Note: the PDK is modified. The flow below ran on ASAP7 with modified .lib files, in which the cells' delays, pin capacitances and power were randomly rescaled. The results are therefore not those of the original ASAP7. The other PDK files (.lef, .gds, wire RC) are unchanged.

[src/rtl/mem_access_unit.sv]
`default_nettype none
// ============================================================================
//  Module   : mem_access_unit
//  Purpose  : Memory-stage data access engine. Turns EX/MEM load/store
//             control into one outstanding data-bus request, formats read
//             data for MEM/WB, stalls the pipeline while the bus is busy and
//             flags misaligned accesses and bus timeouts.
//  Revision : 1.0 - initial release
// ============================================================================
module mem_access_unit #(
  parameter int TIMEOUT = 16
) (
  input  logic        clk,
  input  logic        rst,
  input  logic        mem_rd,
  input  logic        mem_wr,
  input  logic [1:0]  mem_size,
  input  logic        mem_sign,
  input  logic [31:0] addr,
  input  logic [31:0] wdata,
  output logic        bus_req,
  output logic        bus_we,
  output logic [31:0] bus_addr,
  output logic [31:0] bus_wdata,
  output logic [3:0]  bus_be,
  input  logic [31:0] bus_rdata,
  input  logic        bus_ack,
  output logic [31:0] load_data,
  output logic        stall,
  output logic        align_err,
  output logic        bus_err
);

  localparam int CW = $clog2(TIMEOUT + 1);

  typedef enum logic [1:0] {
    IDLE = 2'd0,
    BUSY = 2'd1,
    DONE = 2'd2
  } state_t;

  state_t        state_q, state_d;
  logic [CW-1:0] cnt_q, cnt_d;
  logic          req_q, req_d;
  logic          we_q, we_d;
  logic [31:0]   addr_q, addr_d;
  logic [31:0]   wdata_q, wdata_d;
  logic [3:0]    be_q, be_d;
  logic [31:0]   load_q, load_d;
  logic          align_q, align_d;
  logic          berr_q, berr_d;
  // Access attributes captured at issue; read data is formatted with these
  // because EX/MEM may legally change once the bus is owned.
  logic [1:0]    off_q, off_d;
  logic [1:0]    size_q, size_d;
  logic          sign_q, sign_d;

  logic          w_acc;
  logic          w_mis;
  logic [3:0]    w_be;
  logic [31:0]   w_wdata;
  logic [7:0]    w_byte;
  logic [15:0]   w_half;
  logic [31:0]   w_fmt;

  assign w_acc = mem_rd | mem_wr;

  // Misalignment check on the incoming access.
  always_comb begin
    w_mis = 1'b0;
    case (mem_size)
      2'b00:   w_mis = 1'b0;
      2'b01:   w_mis = addr[0];
      default: w_mis = (addr[1:0] != 2'b00);
    endcase
  end

  // Byte enables and lane-replicated store data for the incoming access.
  always_comb begin
    w_be    = 4'b1111;
    w_wdata = wdata;
    case (mem_size)
      2'b00: begin
        w_be    = 4'b0001 << addr[1:0];
        w_wdata = {4{wdata[7:0]}};
      end
      2'b01: begin
        w_be    = addr[1] ? 4'b1100 : 4'b0011;
        w_wdata = {2{wdata[15:0]}};
      end
      default: begin
        w_be    = 4'b1111;
        w_wdata = wdata;
      end
    endcase
  end

  // Lane select and sign/zero extension of returning read data.
  always_comb begin
    w_byte = bus_rdata[7:0];
    case (off_q)
      2'd0: w_byte = bus_rdata[7:0];
      2'd1: w_byte = bus_rdata[15:8];
      2'd2: w_byte = bus_rdata[23:16];
      2'd3: w_byte = bus_rdata[31:24];
      default: w_byte = bus_rdata[7:0];
    endcase
    w_half = off_q[1] ? bus_rdata[31:16] : bus_rdata[15:0];
    case (size_q)
      2'b00:   w_fmt = {{24{sign_q & w_byte[7]}}, w_byte};
      2'b01:   w_fmt = {{16{sign_q & w_half[15]}}, w_half};
      default: w_fmt = bus_rdata;
    endcase
  end

  // Pipeline hold: an aligned access in IDLE stalls immediately so the
  // instruction stays put until its DONE cycle.
  assign stall = ((state_q == IDLE) & w_acc & ~w_mis) | (state_q == BUSY);

  // Next-state and registered-output logic.
  always_comb begin
    state_d = state_q;
    cnt_d   = cnt_q;
    req_d   = req_q;
    we_d    = we_q;
    addr_d  = addr_q;
    wdata_d = wdata_q;
    be_d    = be_q;
    load_d  = load_q;
    off_d   = off_q;
    size_d  = size_q;
    sign_d  = sign_q;
    align_d = 1'b0;
    berr_d  = 1'b0;
    case (state_q)
      IDLE: begin
        if (w_acc) begin
          if (w_mis) begin
            align_d = 1'b1;
            load_d  = 32'h0;
          end else begin
            addr_d  = {addr[31:2], 2'b00};
            we_d    = mem_wr;
            be_d    = w_be;
            wdata_d = w_wdata;
            off_d   = addr[1:0];
            size_d  = mem_size;
            sign_d  = mem_sign;
            req_d   = 1'b1;
            cnt_d   = CW'(1);
            state_d = BUSY;
          end
        end
      end
      BUSY: begin
        if (bus_ack) begin
          req_d   = 1'b0;
          load_d  = we_q ? 32'h0 : w_fmt;
          state_d = DONE;
        end else if (cnt_q == CW'(TIMEOUT)) begin
          req_d   = 1'b0;
          berr_d  = 1'b1;
          load_d  = 32'h0;
          state_d = DONE;
        end else begin
          cnt_d = cnt_q + CW'(1);
        end
      end
      DONE: begin
        // One idle-ahead cycle so the retiring instruction is not reissued.
        cnt_d   = '0;
        state_d = IDLE;
      end
      default: begin
        req_d   = 1'b0;
        cnt_d   = '0;
        state_d = IDLE;
      end
    endcase
  end

  // State and output registers with synchronous active-low reset.
  always_ff @(posedge clk) begin
    if (!rst) begin
      state_q <= IDLE;
      cnt_q   <= '0;
      req_q   <= 1'b0;
      we_q    <= 1'b0;
      addr_q  <= 32'h0;
      wdata_q <= 32'h0;
      be_q    <= 4'h0;
      load_q  <= 32'h0;
      off_q   <= 2'b00;
      size_q  <= 2'b00;
      sign_q  <= 1'b0;
      align_q <= 1'b0;
      berr_q  <= 1'b0;
    end else begin
      state_q <= state_d;
      cnt_q   <= cnt_d;
      req_q   <= req_d;
      we_q    <= we_d;
      addr_q  <= addr_d;
      wdata_q <= wdata_d;
      be_q    <= be_d;
      load_q  <= load_d;
      off_q   <= off_d;
      size_q  <= size_d;
      sign_q  <= sign_d;
      align_q <= align_d;
      berr_q  <= berr_d;
    end
  end

  assign bus_req   = req_q;
  assign bus_we    = we_q;
  assign bus_addr  = addr_q;
  assign bus_wdata = wdata_q;
  assign bus_be    = be_q;
  assign load_data = load_q;
  assign align_err = align_q;
  assign bus_err   = berr_q;

endmodule
`default_nettype wire

[config.mk]
export PLATFORM = asap7
export DESIGN_NAME = mem_access_unit
export DESIGN_NICKNAME = d
export VERILOG_FILES = /design/src/rtl/mem_access_unit.sv
export SDC_FILE = /design/constraint.sdc
export NUM_CORES = 1
export LEC_CHECK = 0
export BUFFER_PORTS_ARGS = -buffer_cell BUFx2_ASAP7_75t_R
export CELL_PAD_IN_SITES_DETAIL_PLACEMENT = 0
export CELL_PAD_IN_SITES_GLOBAL_PLACEMENT = 1
export CORE_ASPECT_RATIO = 1.25
export CORE_MARGIN = 1
export CORE_UTILIZATION = 36
export CORNER = TC
export DETAILED_ROUTE_END_ITERATION = 8
export PLACE_DENSITY_LB_ADDON = 0.1
export SETUP_SLACK_MARGIN = 10.0
export SLEW_MARGIN = 5
export SYNTH_ARGS = -nofsm -noshare
export SYNTH_HDL_FRONTEND = slang
export SYNTH_SLANG_ARGS = --single-unit
export TC_NLDM_LIB_FILES = /design/modified/asap7sc7p5t_AO_RVT_TT_nldm_211120.lib /design/modified/asap7sc7p5t_INVBUF_RVT_TT_nldm_220122.lib /design/modified/asap7sc7p5t_OA_RVT_TT_nldm_211120.lib /design/modified/asap7sc7p5t_SIMPLE_RVT_TT_nldm_211120.lib /design/modified/asap7sc7p5t_SEQ_RVT_TT_nldm_220123.lib
[constraint.sdc]
# times in ps, capacitances in fF
create_clock -name clk -period 499 [get_ports clk]
set_input_delay 74.85 -clock clk [delete_from_list [all_inputs] [get_ports clk]]
set_output_delay 74.85 -clock clk [all_outputs]
set_load 0.5 [all_outputs]
[asap7_excerpts/config.mk]
# Some lines of asap7/config.mk
# A value set with ?= is a default, which the design's own settings replace.
export DONT_USE_CELLS          = *x1p*_ASAP7* *xp*_ASAP7*
export DONT_USE_CELLS          += SDF* ICG*
export IO_PLACER_H             ?= M4
export IO_PLACER_V             ?= M5
export MIN_ROUTING_LAYER       ?= M2
export MIN_CLK_ROUTING_LAYER   ?= M4
export MAX_ROUTING_LAYER       ?= M7
[asap7_excerpts/tech.lef]
# Some lines of asap7/lef/asap7_tech_1x_201209.lef
LAYER M1
  TYPE ROUTING ;
  DIRECTION VERTICAL ;
  PITCH 0.036 ;
  WIDTH 0.018 ;
END M1
LAYER M2
  TYPE ROUTING ;
  DIRECTION HORIZONTAL ;
  WIDTH 0.018 ;
  PITCH 0.045 0.036 ;
END M2
LAYER M3
  TYPE ROUTING ;
  DIRECTION VERTICAL ;
  PITCH 0.036 ;
  WIDTH 0.018 ;
END M3
LAYER M4
  TYPE ROUTING ;
  DIRECTION HORIZONTAL ;
  PITCH 0.048 ;
  WIDTH 0.024 ;
END M4
LAYER M5
  TYPE ROUTING ;
  DIRECTION VERTICAL ;
  PITCH 0.048 ;
  WIDTH 0.024 ;
END M5
LAYER M6
  TYPE ROUTING ;
  DIRECTION HORIZONTAL ;
  PITCH 0.064 ;
  WIDTH 0.032 ;
END M6
LAYER M7
  TYPE ROUTING ;
  DIRECTION VERTICAL ;
  PITCH 0.064 ;
  WIDTH 0.032 ;
  TYPE ROUTING ;
  DIRECTION VERTICAL ;
END M7
# Some lines of asap7/lef/asap7sc7p5t_28_R_1x_220121a.lef
SITE asap7sc7p5t
  CLASS CORE ;
  SIZE 0.054 BY 0.270 ;
END asap7sc7p5t
[asap7_excerpts/setRC.tcl]
# Some lines of asap7/setRC.tcl
# Resistance in kohm and capacitance in fF, per um of wire. Final timing uses extracted values instead.
set_layer_rc -layer M2 -resistance 4.62311E-02 -capacitance 1.84542E-01
set_layer_rc -layer M3 -resistance 3.63251E-02 -capacitance 1.53955E-01
set_layer_rc -layer M4 -resistance 2.03083E-02 -capacitance 1.89434E-01
set_layer_rc -layer M5 -resistance 1.93005E-02 -capacitance 1.71593E-01
set_layer_rc -layer M6 -resistance 1.18619E-02 -capacitance 1.76146E-01
set_layer_rc -layer M7 -resistance 1.25311E-02 -capacitance 1.47030E-01
set_wire_rc -signal -resistance 3.23151E-02 -capacitance 1.73323E-01
set_wire_rc -clock -resistance 5.13971E-02 -capacitance 1.44549E-01
[asap7_excerpts/modified/cells.lib]
/* modified .lib (not the original values) */
/* An excerpt, not the whole library; the values are the modified ones that the flow read. It holds,
   for a selection of cell families, the type with the most instances after synthesis (run 1). Some
   cells of the worst setup path after layout (run 1) are included. Some of that path's arcs have
   their delay table, with only the index points near the path's slews and loads. Of an arc's
   conditions, only those that set its delay on the path are kept. The other tables are samples, cut
   to their first index points. Units and nominal conditions, the same in each file, are given once.
   Other cells, attributes and tables are omitted. */
/* /design/modified/asap7sc7p5t_AO_RVT_TT_nldm_211120.lib (modified) */
library (asap7sc7p5t_AO_RVT_TT_nldm_211120) {
  delay_model : table_lookup;
  capacitive_load_unit (1,ff);
  leakage_power_unit : "1pW";
  time_unit : "1ps";
  voltage_unit : "1V";
  nom_voltage : 0.7;
  lu_table_template (delay_template_7x7_x1) {
    variable_1 : input_net_transition;
    variable_2 : total_output_net_capacitance;
  }
  power_lut_template (power_template_7x7_x1) {
    variable_1 : input_transition_time;
    variable_2 : total_output_net_capacitance;
  }
  cell (AO21x1_ASAP7_75t_R) {
    area : 0.08748;
    leakage_power () {
      value : 217.186;
    }
    pin (Y) {
      direction : output;
      function : "(A1 * A2) + (B)";
      max_capacitance : 46.08;
      internal_power () {
        related_pin : "B";
        when : "(!A1 * !A2)";
        rise_power (power_template_7x7_x1) {
          index_1 ("5, 10");
          index_2 ("0.72, 1.44");
          values ( \
            "0.0899541, 0.0935621", \
            "0.0862517, 0.0896559" \
          );
        }
      }
    }
    pin (A1) {
      direction : input;
      capacitance : 0.639429;
    }
    pin (A2) {
      direction : input;
      capacitance : 0.655523;
    }
    pin (B) {
      direction : input;
      capacitance : 0.656348;
    }
  }
  cell (AOI21x1_ASAP7_75t_R) {
    area : 0.11664;
    pin (Y) {
      direction : output;
      function : "(!A1 * !B) + (!A2 * !B)";
      max_capacitance : 23.04;
      timing () {
        related_pin : "A2";
        timing_sense : negative_unate;
        timing_type : combinational;
        cell_fall (delay_template_7x7_x1) {
          index_1 ("10, 20, 40, 80");
          index_2 ("2.88, 5.76");
          values ( \
            "20.3314, 31.2565", \
            "23.5421, 34.5007", \
            "29.0375, 40.8781", \
            "37.1434, 51.2501" \
          );
        }
      }
    }
    pin (A1) {
      direction : input;
      capacitance : 1.2794;
    }
    pin (A2) {
      direction : input;
      capacitance : 1.10778;
    }
    pin (B) {
      direction : input;
      capacitance : 1.30453;
    }
  }
}
/* /design/modified/asap7sc7p5t_INVBUF_RVT_TT_nldm_220122.lib (modified) */
library (asap7sc7p5t_INVBUF_RVT_TT_nldm_211120) {
  lu_table_template (delay_template_7x7_x1) {
    variable_1 : input_net_transition;
    variable_2 : total_output_net_capacitance;
  }
  cell (BUFx2_ASAP7_75t_R) {
    area : 0.0729;
    leakage_power () {
      value : 171.897;
    }
    pin (Y) {
      direction : output;
      function : "A";
      max_capacitance : 92.16;
    }
    pin (A) {
      direction : input;
      capacitance : 0.464823;
    }
  }
  cell (BUFx3_ASAP7_75t_R) {
    area : 0.08748;
    pin (Y) {
      direction : output;
      function : "A";
      max_capacitance : 92.16;
      timing () {
        related_pin : "A";
        timing_sense : positive_unate;
        timing_type : combinational;
        cell_fall (delay_template_7x7_x1) {
          index_1 ("20, 40, 80, 160");
          index_2 ("1.44, 2.88");
          values ( \
            "33.4742, 36.8393", \
            "42.9075, 46.4476", \
            "55.939, 59.7476", \
            "73.7553, 78.0885" \
          );
        }
      }
    }
    pin (A) {
      direction : input;
      capacitance : 0.547743;
    }
  }
  cell (INVx1_ASAP7_75t_R) {
    area : 0.04374;
    leakage_power () {
      value : 71.6223;
    }
    pin (Y) {
      direction : output;
      function : "!A";
      max_capacitance : 46.08;
    }
    pin (A) {
      direction : input;
      capacitance : 0.632327;
    }
  }
  cell (INVx3_ASAP7_75t_R) {
    area : 0.0729;
    pin (Y) {
      direction : output;
      function : "!A";
      max_capacitance : 92.16;
      timing () {
        related_pin : "A";
        timing_sense : negative_unate;
        timing_type : combinational;
        cell_rise (delay_template_7x7_x1) {
          index_1 ("10, 20, 40");
          index_2 ("1.44, 2.88");
          values ( \
            "13.5076, 17.4667", \
            "17.9334, 23.2083", \
            "23.8668, 31.4318" \
          );
        }
      }
    }
    pin (A) {
      direction : input;
      capacitance : 1.8022;
    }
  }
}
/* /design/modified/asap7sc7p5t_OA_RVT_TT_nldm_211120.lib (modified) */
library (asap7sc7p5t_OA_RVT_TT_nldm_211120) {
  lu_table_template (delay_template_7x7_x1) {
    variable_1 : input_net_transition;
    variable_2 : total_output_net_capacitance;
  }
  power_lut_template (power_template_7x7_x1) {
    variable_1 : input_transition_time;
    variable_2 : total_output_net_capacitance;
  }
  cell (OA211x2_ASAP7_75t_R) {
    area : 0.11664;
    leakage_power () {
      value : 175.875;
    }
    pin (Y) {
      direction : output;
      function : "(A1 * B * C) + (A2 * B * C)";
      max_capacitance : 92.16;
      internal_power () {
        related_pin : "C";
        when : "(!A1 * A2 * B)";
        rise_power (power_template_7x7_x1) {
          index_1 ("5, 10, 20");
          index_2 ("1.44, 2.88");
          values ( \
            "0.189749, 0.195982", \
            "0.187762, 0.194135", \
            "0.186346, 0.19223" \
          );
        }
      }
    }
    pin (A1) {
      direction : input;
      capacitance : 0.566187;
    }
    pin (A2) {
      direction : input;
      capacitance : 0.599613;
    }
    pin (B) {
      direction : input;
      capacitance : 0.456822;
    }
    pin (C) {
      direction : input;
      capacitance : 0.469167;
    }
  }
  cell (OA33x2_ASAP7_75t_R) {
    area : 0.1458;
    pin (Y) {
      direction : output;
      function : "(A1 * B1) + (A1 * B2) + (A1 * B3) + (A2 * B1) + (A2 * B2) + (A2 * B3) + (A3 * B1) + (A3 * B2) + (A3 * B3)";
      max_capacitance : 92.16;
      timing () {
        related_pin : "A2";
        timing_sense : positive_unate;
        timing_type : combinational;
        when : "(!A1 * !A3 * B1 * B2 * !B3)";
        cell_fall (delay_template_7x7_x1) {
          index_1 ("20, 40");
          index_2 ("1.44, 2.88, 5.76");
          values ( \
            "87.3833, 96.3118, 110.355", \
            "97.3882, 106.306, 120.326" \
          );
        }
      }
    }
    pin (A1) {
      direction : input;
      capacitance : 0.598273;
    }
    pin (A2) {
      direction : input;
      capacitance : 0.563563;
    }
    pin (A3) {
      direction : input;
      capacitance : 0.638512;
    }
    pin (B1) {
      direction : input;
      capacitance : 0.63668;
    }
    pin (B2) {
      direction : input;
      capacitance : 0.614193;
    }
    pin (B3) {
      direction : input;
      capacitance : 0.678679;
    }
  }
}
/* /design/modified/asap7sc7p5t_SIMPLE_RVT_TT_nldm_211120.lib (modified) */
library (asap7sc7p5t_SIMPLE_RVT_TT_nldm_211120) {
  lu_table_template (delay_template_7x7_x1) {
    variable_1 : input_net_transition;
    variable_2 : total_output_net_capacitance;
  }
  cell (AND2x2_ASAP7_75t_R) {
    area : 0.08748;
    leakage_power () {
      value : 340.014;
    }
    pin (Y) {
      direction : output;
      function : "(A * B)";
      max_capacitance : 92.16;
      timing () {
        related_pin : "A";
        timing_sense : positive_unate;
        timing_type : combinational;
        cell_rise (delay_template_7x7_x1) {
          index_1 ("5, 10, 20");
          index_2 ("1.44, 2.88, 5.76");
          values ( \
            "36.8886, 43.6908, 55.5091", \
            "39.188, 45.9698, 57.8335", \
            "43.5705, 50.3406, 62.174" \
          );
        }
      }
    }
    pin (A) {
      direction : input;
      capacitance : 0.439827;
    }
    pin (B) {
      direction : input;
      capacitance : 0.478953;
    }
  }
  cell (NAND2x1_ASAP7_75t_R) {
    area : 0.08748;
    leakage_power () {
      value : 215.316;
    }
    pin (Y) {
      direction : output;
      function : "(!A) + (!B)";
      max_capacitance : 46.08;
      timing () {
        related_pin : "A";
        timing_sense : negative_unate;
        timing_type : combinational;
        cell_rise (delay_template_7x7_x1) {
          index_1 ("5, 10, 20");
          index_2 ("0.72, 1.44, 2.88");
          values ( \
            "11.6224, 14.9423, 21.4175", \
            "13.5436, 16.9725, 23.4261", \
            "17.6408, 21.005, 27.5387" \
          );
        }
      }
    }
    pin (A) {
      direction : input;
      capacitance : 1.15851;
    }
    pin (B) {
      direction : input;
      capacitance : 1.15869;
    }
  }
  cell (NOR2x1_ASAP7_75t_R) {
    area : 0.08748;
    leakage_power () {
      value : 151.816;
    }
    pin (Y) {
      direction : output;
      function : "(!A * !B)";
      max_capacitance : 46.08;
      timing () {
        related_pin : "A";
        timing_sense : negative_unate;
        timing_type : combinational;
        cell_rise (delay_template_7x7_x1) {
          index_1 ("5, 10, 20");
          index_2 ("0.72, 1.44");
          values ( \
            "9.97086, 12.985", \
            "11.5862, 14.6242", \
            "14.151, 17.5314" \
          );
        }
      }
    }
    pin (A) {
      direction : input;
      capacitance : 1.19162;
    }
    pin (B) {
      direction : input;
      capacitance : 1.21044;
    }
  }
  cell (OR2x2_ASAP7_75t_R) {
    area : 0.08748;
    leakage_power () {
      value : 202.751;
    }
    pin (Y) {
      direction : output;
      function : "(A) + (B)";
      max_capacitance : 92.16;
      timing () {
        related_pin : "A";
        timing_sense : positive_unate;
        timing_type : combinational;
        cell_rise (delay_template_7x7_x1) {
          index_1 ("5, 10");
          index_2 ("1.44, 2.88, 5.76");
          values ( \
            "35.3243, 41.7654, 53.2878", \
            "38.6925, 45.164, 56.6917" \
          );
        }
      }
    }
    pin (A) {
      direction : input;
      capacitance : 0.562456;
    }
    pin (B) {
      direction : input;
      capacitance : 0.578048;
    }
  }
  cell (TIELOx1_ASAP7_75t_R) {
    area : 0.04374;
    leakage_power () {
      value : 3.24496;
    }
    pin (L) {
      direction : output;
      function : "0";
    }
  }
}
/* /design/modified/asap7sc7p5t_SEQ_RVT_TT_nldm_220123.lib (modified) */
library (asap7sc7p5t_SEQ_RVT_TT_nldm_220123) {
  lu_table_template (delay_template_7x7) {
    variable_1 : input_net_transition;
    variable_2 : total_output_net_capacitance;
  }
  power_lut_template (passive_power_template_7x1) {
    variable_1 : input_transition_time;
  }
  cell (DFFHQNx1_ASAP7_75t_R) {
    area : 0.2916;
    leakage_power () {
      value : 459.474;
    }
    pin (QN) {
      direction : output;
      function : "IQN";
      max_capacitance : 46.08;
      timing () {
        related_pin : "CLK";
        timing_sense : non_unate;
        timing_type : rising_edge;
        cell_fall (delay_template_7x7) {
          index_1 ("20, 40");
          index_2 ("1.44, 2.88");
          values ( \
            "100.151, 115.118", \
            "110.284, 125.248" \
          );
        }
      }
    }
    pin (CLK) {
      direction : input;
      capacitance : 0.484231;
      internal_power () {
        when : "(!D * !QN)";
        fall_power (passive_power_template_7x1) {
          index_1 ("5, 10, 20");
          values ( \
            "0.441854, 0.439212, 0.43467" \
          );
        }
      }
    }
    pin (D) {
      direction : input;
      capacitance : 0.569998;
    }
    ff (IQN,IQNN) {
      clocked_on : "CLK";
      next_state : "!D";
    }
  }
}
The following results are with the modified .lib, not the original.
Word-level counts from Yosys, hierarchy flattened. Cells that the tools add are included.

Eq/ne operators: 14. Multipliers: 0. Shift operators: 1. Divide/modulo/power cells: 0. Reductions and logical operators: 13. Bitwise logic cells: 10. Mux-type cells: 30. Order comparisons: 0. Add/sub/neg operators: 1.

Operators with widths (count): one-hot mux 32 bit (2 select lines) (3); two-way mux 32 bit (5); one-hot mux 8 bit (4 select lines) (1); two-way mux 5 bit (4); two-way mux 16 bit (1); AND reduction 4 bit (3); != test 2 bit (second input constant) (5); one-hot mux 5 bit (2 select lines) (1); AND reduction 3 bit (3); equality test 2 x 1 -> 1 bit (second input constant) (4); logical NOT 2 bit (4); two-way mux 2 bit (4); one-hot mux 4 bit (2 select lines) (1); equality test 2 bit (second input constant) (3); two-way mux 1 bit (6); adder 5 x 1 -> 5 bit (second input constant) (1); equality test 5 bit (second input constant) (1); bitwise AND 1 bit (4); two-way mux 4 bit (1); NOT 1 bit (4); one-hot mux 2 bit (2 select lines) (1); nonzero test 2 bit (2); left shift 1 x 2 -> 4 bit (first input constant) (1); != test 3 x 2 -> 1 bit (second input constant) (1); other kinds (4) (5).

Output and inout bits: 105. Logic and storage cells: 82. Bits in writable memories: 0. Memories kept: 0. Memory bits (read-only): 0. Latch bits: 0. Bits in registers: 114. Bits of input ports: 104.

Longest topological paths before layout. Gate-level depths: netlist (run 1).

Depth in word-level cells: 7. Depth in mapped cells: 8. Depth with buffers taken out: 5.

Least setup slack after synthesis (run 1). No wires, ideal clock.

Path kind: reg-to-reg. From: reg off_q[0]. To: reg load_q[22] (netlist: load_data[22]). Stages on the path, launching flop included: 7. Slack: -30.1 ps. Path buffers: 1. Arrival time: 493.0 ps. Clock period less this slack: 529.1 ps. Library setup time: 36.0 ps. Cells stage by stage: DFFHQNx1 > INVx2 > NAND2x1 > OA33x2 > BUFx3 > OA211x2 > OAI22x1.

Cells in the longest elaborated chain, start to end: 7. Elaborated cells between the ends (all ways): 10. Classes of those cells: eq/ne: 3; mux: 5; bitwise: 1; reduce/logical: 1.

Ends and longest elaborated chain: start, declared (RTL line 54) `logic [1:0] off_q, off_d;`; start signal, assigned (RTL line 193) `off_q <= 2'b00;`; start signal, assigned (RTL line 207) `off_q <= off_d;`; equality test 2 bit, or another cell as far along (RTL line 101) `case (off_q)`; one-hot mux 8 bit (4 select lines) (*) (RTL line 101); bitwise AND 1 bit (*) (RTL line 110) `2'b00: w_fmt = {{24{sign_q & w_byte[7]}}, w_byte};`; one-hot mux 32 bit (2 select lines) (*) (RTL line 109) `case (size_q)`; two-way mux 32 bit (*) (RTL line 158) `load_d = we_q ? 32'h0 : w_fmt;`; two-way mux 32 bit (*) (RTL line 156) `if (bus_ack) begin`; one-hot mux 32 bit (2 select lines) (*) (RTL line 135) `case (state_q)`; end signal, assigned (RTL line 206) `load_q <= load_d;`; end, declared (RTL line 49) `logic [31:0] load_q, load_d;`.

Every way passes the cells marked *; elsewhere a longest branch is shown, timed or not. A chain may end at the register's enable or synchronous reset.

Worst setup path in the final report (run 1).
From: reg off_q[1]. To: reg load_q[18] (netlist: load_data[18]).

Cells in the longest elaborated chain, start to end: 7. Elaborated cells between the ends (all ways): 12. Classes of those cells: eq/ne: 3; mux: 6; bitwise: 2; reduce/logical: 1.

Ends and longest elaborated chain (RTL line): equality test 2 bit, or another cell as far along (101); one-hot mux 8 bit (4 select lines) (101); bitwise AND 1 bit (110); one-hot mux 32 bit (2 select lines) (*) (109); two-way mux 32 bit (*) (158); two-way mux 32 bit (*) (156); one-hot mux 32 bit (2 select lines) (*) (135).

Marked as above.

Use of the excerpt's cells after synthesis (run 1).
Instances and area: INVx1 (count 117, area of all instances 5.118 um2); DFFHQNx1 (count 114, area of all instances 33.242 um2); AO21x1 (count 108, area of all instances 9.448 um2); OA211x2 (count 102, area of all instances 11.897 um2); BUFx2 (count 52, area of all instances 3.791 um2); AND2x2 (count 36, area of all instances 3.149 um2); NAND2x1 (count 31, area of all instances 2.712 um2); OR2x2 (count 7, area of all instances 0.612 um2); AOI21x1 (count 6, area of all instances 0.700 um2); NOR2x1 (count 6, area of all instances 0.525 um2); BUFx3 (count 3, area of all instances 0.262 um2); INVx3 (count 2, area of all instances 0.146 um2); OA33x2 (count 1, area of all instances 0.146 um2); TIELOx1 (count 1, area of all instances 0.044 um2); types not in the excerpt (15) (count 98, area of all instances 12.349 um2); total (count 684, area of all instances 84.141 um2).

Slew, load and delay along the final worst setup path (run 1). Loads are pin plus wire capacitance. Wire resistance can move a delay away from a plain table lookup.

Path kind: reg-to-reg. Launch clock arrival: 128.0 ps.

Arcs: DFFHQNx1 (arc CLK -> QN, transitions rise -> fall, wire delay to the input 0.0 ps, slew at the input 22.1 ps, output load 2.50 fF, cell delay 112.1 ps, output arrival 240.1 ps); BUFx3 (arc A -> Y, transitions fall -> fall, wire delay to the input 0.2 ps, slew at the input 59.1 ps, output load 2.54 fF, cell delay 51.9 ps, output arrival 292.2 ps); INVx3 (arc A -> Y, transitions fall -> rise, wire delay to the input 0.1 ps, slew at the input 18.7 ps, output load 1.97 fF, cell delay 19.2 ps, output arrival 311.5 ps); AOI21x1 (arc A2 -> Y, transitions rise -> fall, wire delay to the input 0.1 ps, slew at the input 20.7 ps, output load 3.12 fF, cell delay 24.5 ps, output arrival 336.1 ps); OA33x2 (arc A2 -> Y, transitions fall -> fall, wire delay to the input 0.6 ps, slew at the input 37.2 ps, output load 5.48 fF, cell delay 117.0 ps, output arrival 453.7 ps); BUFx6f (arc A -> Y, transitions fall -> fall, wire delay to the input 1.3 ps, slew at the input 64.3 ps, output load 3.95 fF, cell delay 50.4 ps, output arrival 505.3 ps); OA211x2 (arc A2 -> Y, transitions fall -> fall, wire delay to the input 0.5 ps, slew at the input 17.5 ps, output load 1.33 fF, cell delay 69.1 ps, output arrival 574.9 ps); OAI22x1 (arc B1 -> Y, transitions fall -> rise, wire delay to the input 0.1 ps, slew at the input 29.7 ps, output load 0.87 fF, cell delay 37.2 ps, output arrival 612.2 ps).

Arrival time: 612.3 ps. Required time: 592.5 ps. Slack: -19.8 ps.

The following results are with the modified .lib, not the original.
==> impl_metrics.toml, run 1 <==
[placement]
portBuffers = 206
place_area_um2 = 102
gp_congestion = 0.581
place_hpwl_mm = 1.75

[sta]
fmax_mhz = 1930
drv_slew = 0
rsz0062_at_grt = "yes"
post-route-period-util_pct = 104
relSlewSlack_pct = 44.6
tightestPinTransition_ps = 177
period_needed_ps = 519
setup_slack_ps = -19.8
setup_viol = 18
skew_ps = 7.84
hold_viol_final = 0
hold_slack_ps = 5.91

[drt]
wl_m2_um = 840
dr_wl_m4_um = 267
wirelength_mm = 2.44
dr.pass1.iters = 6
wl_per_cell_um = 2.25
drc = 0
postRouteAntennaNets = 0
via_count = 7432
wl_m3_mm = 1.21
initialDrtViolationCount = 173
viasPerCell = 6.85

[synth]
synth_area_um2 = 84.1
synth.avg_cell_area_um2 = 0.123
yosysSeqAreaShare_pct = 39.5
synth_area_leaders = "DFFHQNx1 40%, OA211x2 14%, AO21x1 11%"
async_flop_share_pct = 0
synth_cells = 684
synth_cell_types = 29
yosys.area.top_type = "DFFHQNx1"
yosysTopAreaCellShare_pct = 39.5
synth_top_flop_cell = "DFFHQNx1"
ys_ff_latch = 114
synth_common_cells = "117 x INVx1, 114 x DFFHQNx1, 108 x AO21x1, 102 x OA211x2, 52 x BUFx2"
synth_most_common_cell = "INVx1"
ys_warn_count = 1

[critical_path]
critPathMaxFanout = 5
cp-start-kind = "register"
cp_top_family = "compound AO/OA/AOI/OAI gates"
required_ps = 592
path_buf_inv = 3
critPathSlowestCell = "OA33x2"
cpPeakStageDelay_ps = 117
reg2reg_to = "load_data[18]"
worstReg2RegStart = "off_q[1]"
crit_arrival_ps = 612
reg2reg_depth = 7
end_kind = "register"
crit_chain = "BUFx3, INVx3, AOI21x1, OA33x2, BUFx6f, OA211x2, OAI22x1"
ff2ff_setup_slack_ps = -20
path_class = "reg -> reg"

[status]
violations = "negative setup slack"
status = "complete, but fails checks"

[grt]
grt_pass1_wl_mm = 3.60
grt_pass1_vias = 7115
grt_max_degree = 74
overflow = 0
grt_use_total_pct = 9.57

[floorplanning]
initial_core_util_pct = 36.4
die_w_um = 15.7
ios = 209
rows = 63
die_area_um2 = 299
dieHeight_um = 19.1
core_um2 = 231

[clock_network]
cts_made_buffers = 17
cts-htree-levels = 4
cts_tree = "built"
clk_pin_slew_ps = 24
insertion_delay_ps = 129
clock-sinks = 114
clock_path_buffers = 2
cts_root_buf = "BUFx4"

[cells_and_area]
fillers = 1257
drive_gt1_share_pct = 52.7
syn2layout_area_growth_pct = 35.4
insertedDiodeCount = 0
post-route-cell-area_um2 = 114
final_nets = 1051

[power]
p_sw_w = 0.000238
seqPwrFrac_pct = 29.0
power.share.combinational_pct = 29.8
power_density_nw_per_um2 = 7240
clkPwrFrac_pct = 41.2
switching_share_pct = 28.9
peakVddDrop_mv = 2.50
p_leak_nw = 164
p_int_w = 0.000586

[worst_hold_path]
hp-class = "in -> reg"
hold_start = "bus_rdata[10]"
hold_path_depth = 3
hold_end = "load_data[10]"

[flow_run]
maxCapViolations = 0
## metal layers
layer / part of all wire (%) / vias to the layer above / track usage (%)
M1: - / 2883 / -
M2: 34 / 3894 / 19.1
M3: 50 / 504 / 19.4
M4: 11 / 151 / 4.81
M5: 4.8 / 0 / 3.56
M6: 0 / 0 / 0
M7: 0 / - / 0
## power by group through the flow
stage	clock [W]	sequential [W]	combinational, W
floorplan	0	0.000247	0.000160
detailed placement	0	0.000248	0.000221
global placement	0	0.000248	0.000220
global route	0.000353	0.000240	0.000256
CTS	0.000345	0.000240	0.000229
finish	0.000340	0.000239	0.000245
## final cells by class
type / count / area, um2 / share of cell area [%]
Tie cell: 2 / 0.0875 / 0.0768
Tap cell: 126 / 3.67 / 3.23
Clock buffer: 25 / 4.93 / 4.33
Clock inverter: 6 / 0.481 / 0.422
Inverter: 121 / 5.39 / 4.74
Timing Repair Buffer: 303 / 25.4 / 22.3
Sequential cell: 114 / 33.3 / 29.2
Multi-Input combinational cell: 388 / 40.7 / 35.8
## sequential cells by signal, summed over array words and instances (netlist names)
name,flops
bus_err,1
state_q,2
cnt_q,5
bus_wdata,32
bus_we,1
align_err,1
bus_req,1
bus_addr,30
size_q,2
bus_be,4
sign_q,1
load_data,32
off_q,2
## repair_timing
action / 4_1_cts / 5_1_grt
hold endpoints to repair: 12 / 28
endpoints found under the setup margin: 29 / 104
pin swaps: 23 / 18
hold buffers: 10 / 28
resized for setup: 8 / 28
setup buffers: 7 / 1
gates cloned: 1 / 7
## layout by cell type (no fill, tap or decap), types with 2 or more instances in the layout
cell type    n
AND2x2      32
OAI22x1     28
INVx3        2
NOR2x1       6
OAI21x1     11
BUFx10      17
DFFHQNx1   113
AND3x1       6
NAND2x1     30
AOI21x1      6
BUFx4        5
BUFx2      242
INVx4        3
AO21x1     108
BUFx12f      6
OR3x1        7
OA21x2      14
BUFx16f      4
AND4x1       4
INVx2        5
OA211x2    102
AO221x1     12
TIELOx1      2
BUFx3       36
BUFx6f      17
OR2x2        6
INVx1      116
AO32x1       4
AND2x4       5
## logic make-up after synthesis
| group | share of synthesized area (%) |
|---|---|
| AOI/OAI and AO/OA | 37.4 |
| buffers and inverters | 12.5 |
| DFF | 39.5 |
| other | 0.0520 |
| and+or+nand+nor | 10.6 |
## metrics by stage
step | util, % | power (W) | TNS [ps] | cells | setup WS [ps]
after floorplan | - | 0.000407 | -325 | 685 | -17.6
after global placement | 44.2 | 0.000468 | -264 | 1001 | -19.3
after detailed placement | 44.2 | 0.000469 | -553 | 1001 | -33.4
after CTS | 47.3 | 0.000813 | -189 | 1050 | -13.4
after global routing | 49.2 | 0.000849 | -556 | 1085 | -28.4
final | 49.2 | 0.000825 | -278 | 1085 | -19.8
## tightest hold or removal path, cell delays in order
cell and delay [ps]:
BUFx2 27, OAI21x1 31, OAI22x1 25
## worst max-delay path by stage
stage          startpoint       endpoint  slack, ps  cells past startpoint
3_3_place_gp     off_q[1]  load_data[17]        -19                      6
2_1_floorplan    off_q[0]  load_data[22]        -18                      6
4_1_cts          off_q[1]  load_data[18]        -13                      6
5_1_grt          off_q[1]  load_data[19]        -28                      7
3_5_place_dp     off_q[1]  load_data[18]        -33                      7
6_report         off_q[1]  load_data[18]        -20                      7
Note: power is estimated with default switching activity, not from simulation.
==> run 2: changes to the inputs <==
--- a/config.mk
+++ b/config.mk
@@ -6,7 +6,7 @@
 export NUM_CORES = 1
 export LEC_CHECK = 0
 export BUFFER_PORTS_ARGS = -buffer_cell BUFx2_ASAP7_75t_R
-export CELL_PAD_IN_SITES_DETAIL_PLACEMENT = 0
+export CELL_PAD_IN_SITES_DETAIL_PLACEMENT = 1
 export CELL_PAD_IN_SITES_GLOBAL_PLACEMENT = 1
 export CORE_ASPECT_RATIO = 1.25
 export CORE_MARGIN = 1
The following results are with the modified .lib, not the original.
==> run 2 against run 1 <==
  * The run still ends with negative setup slack unresolved
  * Global-route usage is 0.39 points higher
  * Die area stayed put
  * Flip-flop and latch count stayed put
  * Worst hold slack better by 1.8 ps
  * Clock skew is 0.60 ps higher
  * Count of clock-buffer cells in the layout is 1 lower
  * Sequential power hardly changed
==> impl_metrics.toml, run 2 (same netlist as run 1, synthesis figures left out) <==
[power]
p_leak_nw = 164
clkPwrFrac_pct = 42.0
seqPwrFrac_pct = 28.7
finalPower_w = 0.000836
p_int_w = 0.000587
power_density_nw_per_um2 = 7320
power.share.combinational_pct = 29.4
switching_share_pct = 29.8
peakVddDrop_mv = 3.17
p_sw_w = 0.000249

[critical_path]
cp_top_family = "compound AO/OA/AOI/OAI gates"
startpoint = "off_q[1]"
crit_chain = "BUFx3, INVx3, AOI21x1, OA33x2, BUFx6f, OA211x2, OAI22x1"
required_ps = 594
cpPeakStageDelay_ps = 117
worstReg2RegStart = "off_q[1]"
cp-start-kind = "register"
critPathSlowestCell = "DFFHQNx1"
path_buf_inv = 3
reg2reg_depth = 7
end_kind = "register"
path_class = "reg -> reg"
crit_arrival_ps = 619
critPathMaxFanout = 6
critical_path.endpoint = "load_data[27]"
reg2reg_to = "load_data[27]"
path_depth = 7
ff2ff_setup_slack_ps = -25

[sta]
hold_viol_final = 0
fmax_mhz = 1910
post-route-period-util_pct = 105
period_needed_ps = 524
setup_slack_ps = -25.4
drv_slew = 0
skew_ps = 8.44
tightestPinTransition_ps = 153
rsz0062_at_grt = "yes"
relSlewSlack_pct = 52.2
setup_viol = 18

[floorplanning]
initial_core_util_pct = 36.4
die_area_um2 = 299
ios = 209
core_um2 = 231
die_w_um = 15.7
dieHeight_um = 19.1
rows = 63

[grt]
grt_pass1_vias = 7399
grt_pass1_wl_mm = 3.78
overflow = 0
grt_max_degree = 74
grt_use_total_pct = 9.95

[flow_run]
maxCapViolations = 0

[cells_and_area]
drive_gt1_share_pct = 53.0
final_nets = 1056
post-route-cell-area_um2 = 114
utilization_pct = 49.4
syn2layout_area_growth_pct = 35.8
layout_common_cells = "247 x BUFx2, 116 x INVx1, 113 x DFFHQNx1"
insertedDiodeCount = 0
layout_commonest_cell = "BUFx2"

[placement]
dp_slack_ps = -32.2
gp_congestion = 0.581
place_area_um2 = 102
place_hpwl_mm = 1.83
portBuffers = 206

[clock_network]
cts-htree-levels = 4
cts_made_buffers = 17
cts_tree = "built"
clock-sinks = 114
cts_root_buf = "BUFx4"
clk_pin_slew_ps = 23
insertion_delay_ps = 130
clock_path_buffers = 2

[drt]
via_count = 7459
wirelength_mm = 2.56
wl_per_cell_um = 2.34
postRouteAntennaNets = 0
viasPerCell = 6.84
dr.pass1.iters = 4
drc = 0
initialDrtViolationCount = 172

[status]
violations = "negative setup slack"
status = "complete, but fails checks"

[worst_hold_path]
hp-class = "in -> reg"
[run 2: cell count changes in the layout (fill, tap and decap cells not counted), moves of 2 or more]
cell | before | now
AND2x4 | 5 | 2
BUFx4 | 5 | 2
INVx5 | 1 | 3
AND2x2 | 32 | 35
BUFx4f | 0 | 3
BUFx2 | 242 | 247
[run 2: final cells by class]
type / instances / area, um2
multi-input cells: 388 / 40.6
fillers: 1655 / 117
tie cells: 2 / 0.0875
clock inverters: 8 / 0.744
repair buffers: 308 / 25.6
well taps: 126 / 3.67
inverters: 121 / 5.39
clock buffers: 24 / 4.87
flip-flops and latches: 114 / 33.3
[run 2: worst reg2reg max path, stage by stage (launching register included)]
cell,delay [ps]
DFFHQNx1,117
BUFx3,53
INVx3,20
AOI21x1,24
OA33x2,117
BUFx6f,51
OA211x2,71
OAI22x1,37
[run 2: routing by layer]
metal / wire, um / global-route usage, % / share of wire (%)
M2: 875 / 19.4 / 34
M3: 1300 / 20.7 / 51
M4: 269 / 4.71 / 11
M5: 112 / 3.74 / 4.4
M7: 0 / 0 / 0
M6: 0 / 0 / 0
[run 2: repair_timing]
item,CTS,global route
setup buffers,5,7
pin swaps,15,44
endpoints found under the setup margin,29,97
hold buffers,15,28
endpoints found under the hold margin,17,28
gates resized for setup,5,27
cloned,0,5
[run 2: stage by stage]
stage	hold WS [ps]	setup TNS, ps	instances
after floorplan	93.4	-325	685
after global placement	108	-264	1001
after detailed placement	109	-540	1001
after CTS	0.0199	-279	1053
after global routing	0.486	-594	1091
final	7.73	-386	1091
[run 2: worst min path at each step]
stage / start / to / cells past startpoint
2_1_floorplan: bus_ack / bus_err / 2
6_report: bus_rdata[10] / load_data[10] / 3
5_1_grt: bus_rdata[10] / load_data[10] / 3
3_3_place_gp: load_data[23] / load_data[23] / 1
3_5_place_dp: load_data[4] / load_data[4] / 1
4_1_cts: addr[8] / bus_addr[8] / 2
[run 2: power by group through the flow]
stage          logic, W  registers, W  clock network, W
2_1_floorplan  0.000160      0.000247                 0
3_3_place_gp   0.000220      0.000248                 0
3_5_place_dp   0.000222      0.000248                 0
4_1_cts        0.000228      0.000240          0.000354
5_1_grt        0.000257      0.000241          0.000364
6_report       0.000246      0.000239          0.000351
==> run 3: changes to the inputs <==
--- a/config.mk
+++ b/config.mk
@@ -5,12 +5,13 @@
 export SDC_FILE = /design/constraint.sdc
 export NUM_CORES = 1
 export LEC_CHECK = 0
+export ABC_AREA = 1
 export BUFFER_PORTS_ARGS = -buffer_cell BUFx2_ASAP7_75t_R
 export CELL_PAD_IN_SITES_DETAIL_PLACEMENT = 1
 export CELL_PAD_IN_SITES_GLOBAL_PLACEMENT = 1
 export CORE_ASPECT_RATIO = 1.25
 export CORE_MARGIN = 1
-export CORE_UTILIZATION = 36
+export CORE_UTILIZATION = 38
 export CORNER = TC
 export DETAILED_ROUTE_END_ITERATION = 8
 export PLACE_DENSITY_LB_ADDON = 0.1
The following results are with the modified .lib, not the original.
==> run 3 against run 2 <==
  * The flow now finishes without violations
  * First-iteration DRC count down 33%
  * Utilization up 1.8 points
  * Count of clock-buffer cells in the layout up 2
  * Register-to-register slack better by 58 ps
  * Via count up 12%
  * Maximum frequency up 12%
  * Largest cell class unchanged
==> impl_metrics.toml, run 3 <==
[clock_network]
cts_tree = "built"
insertion_delay_ps = 129
cts-htree-levels = 4
clk_pin_slew_ps = 24
clock_path_buffers = 2
clock-sinks = 114
cts_made_buffers = 17
cts_root_buf = "BUFx4"

[critical_path]
worstReg2RegStart = "state_q[1]"
path_class = "reg -> out"
cp-start-kind = "register"
end_kind = "primary output"
critical_path.endpoint = "stall"
critPathMaxFanout = 3
ff2ff_setup_slack_ps = 32
cp_top_family = "flip-flops"
crit_arrival_ps = 395
reg2reg_depth = 10
required_ps = 424
crit_top_cell = "NAND2x1"
startpoint = "state_q[1]"
reg2reg_to = "load_data[25]"
critPathSlowestCell = "DFFHQNx1"
path_depth = 6
path_buf_inv = 3
cpPeakStageDelay_ps = 105
crit_chain = "INVx2, NOR2x1, NAND2x1, BUFx6f, NAND2x1, BUFx2"

[floorplanning]
die_w_um = 16.9
rows = 68
dieHeight_um = 20.6
core_um2 = 273
die_area_um2 = 349
ios = 209
initial_core_util_pct = 38.8

[placement]
place_area_um2 = 125
portBuffers = 206
gp_congestion = 0.567
place_hpwl_mm = 2.11

[synth]
yosysSeqAreaShare_pct = 31.4
synth_fa_ha_area_share_pct = 0
ys_ff_latch = 114
yosysTopAreaCellShare_pct = 31.4
synth_compound_gate_area_share_pct = 18.7
synthXorXnorAreaFrac_pct = 0.303
yosys.area.top_type = "DFFHQNx1"
synth.avg_cell_area_um2 = 0.121
synth_comb_area_leader = "simple AND/OR/NAND/NOR gates"
synth_area_leaders = "DFFHQNx1 31%, NOR3x1 14%, NOR2x1 14%"
async_flop_share_pct = 0
synth_cell_types = 28
synth_top_flop_cell = "DFFHQNx1"
ys_warn_count = 1
synthSimpleGateAreaFrac_pct = 38.8
synth_area_um2 = 106
synth_most_common_cell = "NOR2x1"
synth_common_cells = "170 x NOR2x1, 137 x INVx1, 122 x AOI21x1, 114 x DFFHQNx1, 94 x NOR3x1"
synth_cells = 876

[drt]
initialDrtViolationCount = 115
viasPerCell = 6.14
dr.pass1.iters = 4
wl_per_cell_um = 2.03
via_count = 8329
wirelength_mm = 2.76
postRouteAntennaNets = 0
drc = 0

[sta]
fmax_mhz = 2130
period_needed_ps = 470
drv_slew = 0
tightestPinTransition_ps = 159
skew_ps = 7.16
post-route-period-util_pct = 94.2
setup_viol = 0
rsz0062_at_grt = "no"
relSlewSlack_pct = 50.3
finalSetupTns_ps = 0
hold_viol_final = 0

[grt]
busiest_layer = "M3"
grt_max_degree = 29
grt_util_m4_pct = 4.31
grt_use_total_pct = 9.87
grt_use_m2_pct = 19.7
grt_pass1_vias = 8646
overflow = 0
grt_pass1_wl_mm = 4.39
use_m3_pct = 21.0

[cells_and_area]
ff_latch_area_um2 = 33.3
syn2layout_area_growth_pct = 32.0
insertedDiodeCount = 0
layout_common_cells = "311 x BUFx2, 170 x NOR2x1, 133 x INVx1"
drive_gt1_share_pct = 36.8
final_nets = 1312
fillers = 2048
post-route-cell-area_um2 = 140
multi_input_area_um2 = 61.1
layout_commonest_cell = "BUFx2"

[flow_run]
maxCapViolations = 0

[power]
peakVddDrop_mv = 2.81
power_density_nw_per_um2 = 6160
p_leak_nw = 196

[status]
status = "finished, final reports clean"

[worst_hold_path]
hp-class = "in -> reg"
[run 3: how the worst min path moves through the flow]
| stage | startpoint | endpoint | slack (ps) | cells after the start |
|---|---|---|---|---|
| after floorplan | rst | cnt_q[3] | 77 | 2 |
| after global placement | addr[12] | bus_addr[12] | 107 | 3 |
| after detailed placement | addr[22] | bus_addr[22] | 107 | 3 |
| after CTS | bus_rdata[25] | load_data[25] | 0.05 | 5 |
| after global routing | bus_rdata[27] | load_data[27] | 0.4 | 5 |
| final | bus_rdata[25] | load_data[25] | 4 | 5 |
[run 3: cells by family (layout without fill, tap and decap cells)]
logic type | Yosys count | count (layout)
compound gates | 176 | 176
xor+xnor | 2 | 2
buf+inv | 201 | 545
flops | 114 | 114
other cells | 1 | 2
simple gates | 382 | 382
[run 3: area by class of cell]
cell class | instances | share of cell area, %
Clock buffer | 26 | 3.79
Clock inverter | 6 | 0.293
Inverter | 142 | 4.65
Multi-Input combinational cell | 560 | 43.8
Sequential cell | 114 | 23.8
Tap cell | 136 | 2.84
Tie cell | 2 | 0.0627
Timing Repair Buffer | 371 | 20.7
[run 3: metrics by stage]
step	total power (W)	cells	util, %	hold WS [ps]	worst slack (ps)
finish	0.000860	1357	51.2	3.52	28.9
global route	0.000890	1357	51.2	0.407	8.58
CTS	0.000866	1349	51.0	0.0503	14.2
detailed placement	0.000497	1212	46.0	107	33.0
global placement	0.000496	1212	46.0	107	35.1
floorplan	0.000428	877	-	77.3	11.8
[run 3: routing by layer]
layer / vias up / routed length (um)
M2: 4420 / 1020
M7: - / 0
M5: 0 / 102
M3: 364 / 1400
M1: 3416 / -
M6: 0 / 0
M4: 129 / 238
[run 3: what timing repair did]
action / CTS / global route
resized for setup: 4 / 0
hold buffers: 99 / 6
endpoints found under the setup margin: 1 / 1
pin swaps: 0 / 1
endpoints found under the hold margin: 67 / 6
setup buffers: 6 / 3
[run 3: worst min-delay path, cell delays in order]
cell	delay [ps]
BUFx2	28
NAND2x1	18
AOI21x1	17
NOR2x1	13
NOR2x1	10
[run 3: power by group]
| group | switching, W | total (W) | leakage (nW) | internal, W |
|---|---|---|---|---|
| Clock | 0.000120 | 0.000358 | 10.6 | 0.000238 |
| Sequential | 0.00000776 | 0.000237 | 51.1 | 0.000229 |
| Combinational | 0.000160 | 0.000266 | 134 | 0.000106 |
| Total | 0.000287 | 0.000860 | 196 | 0.000572 |
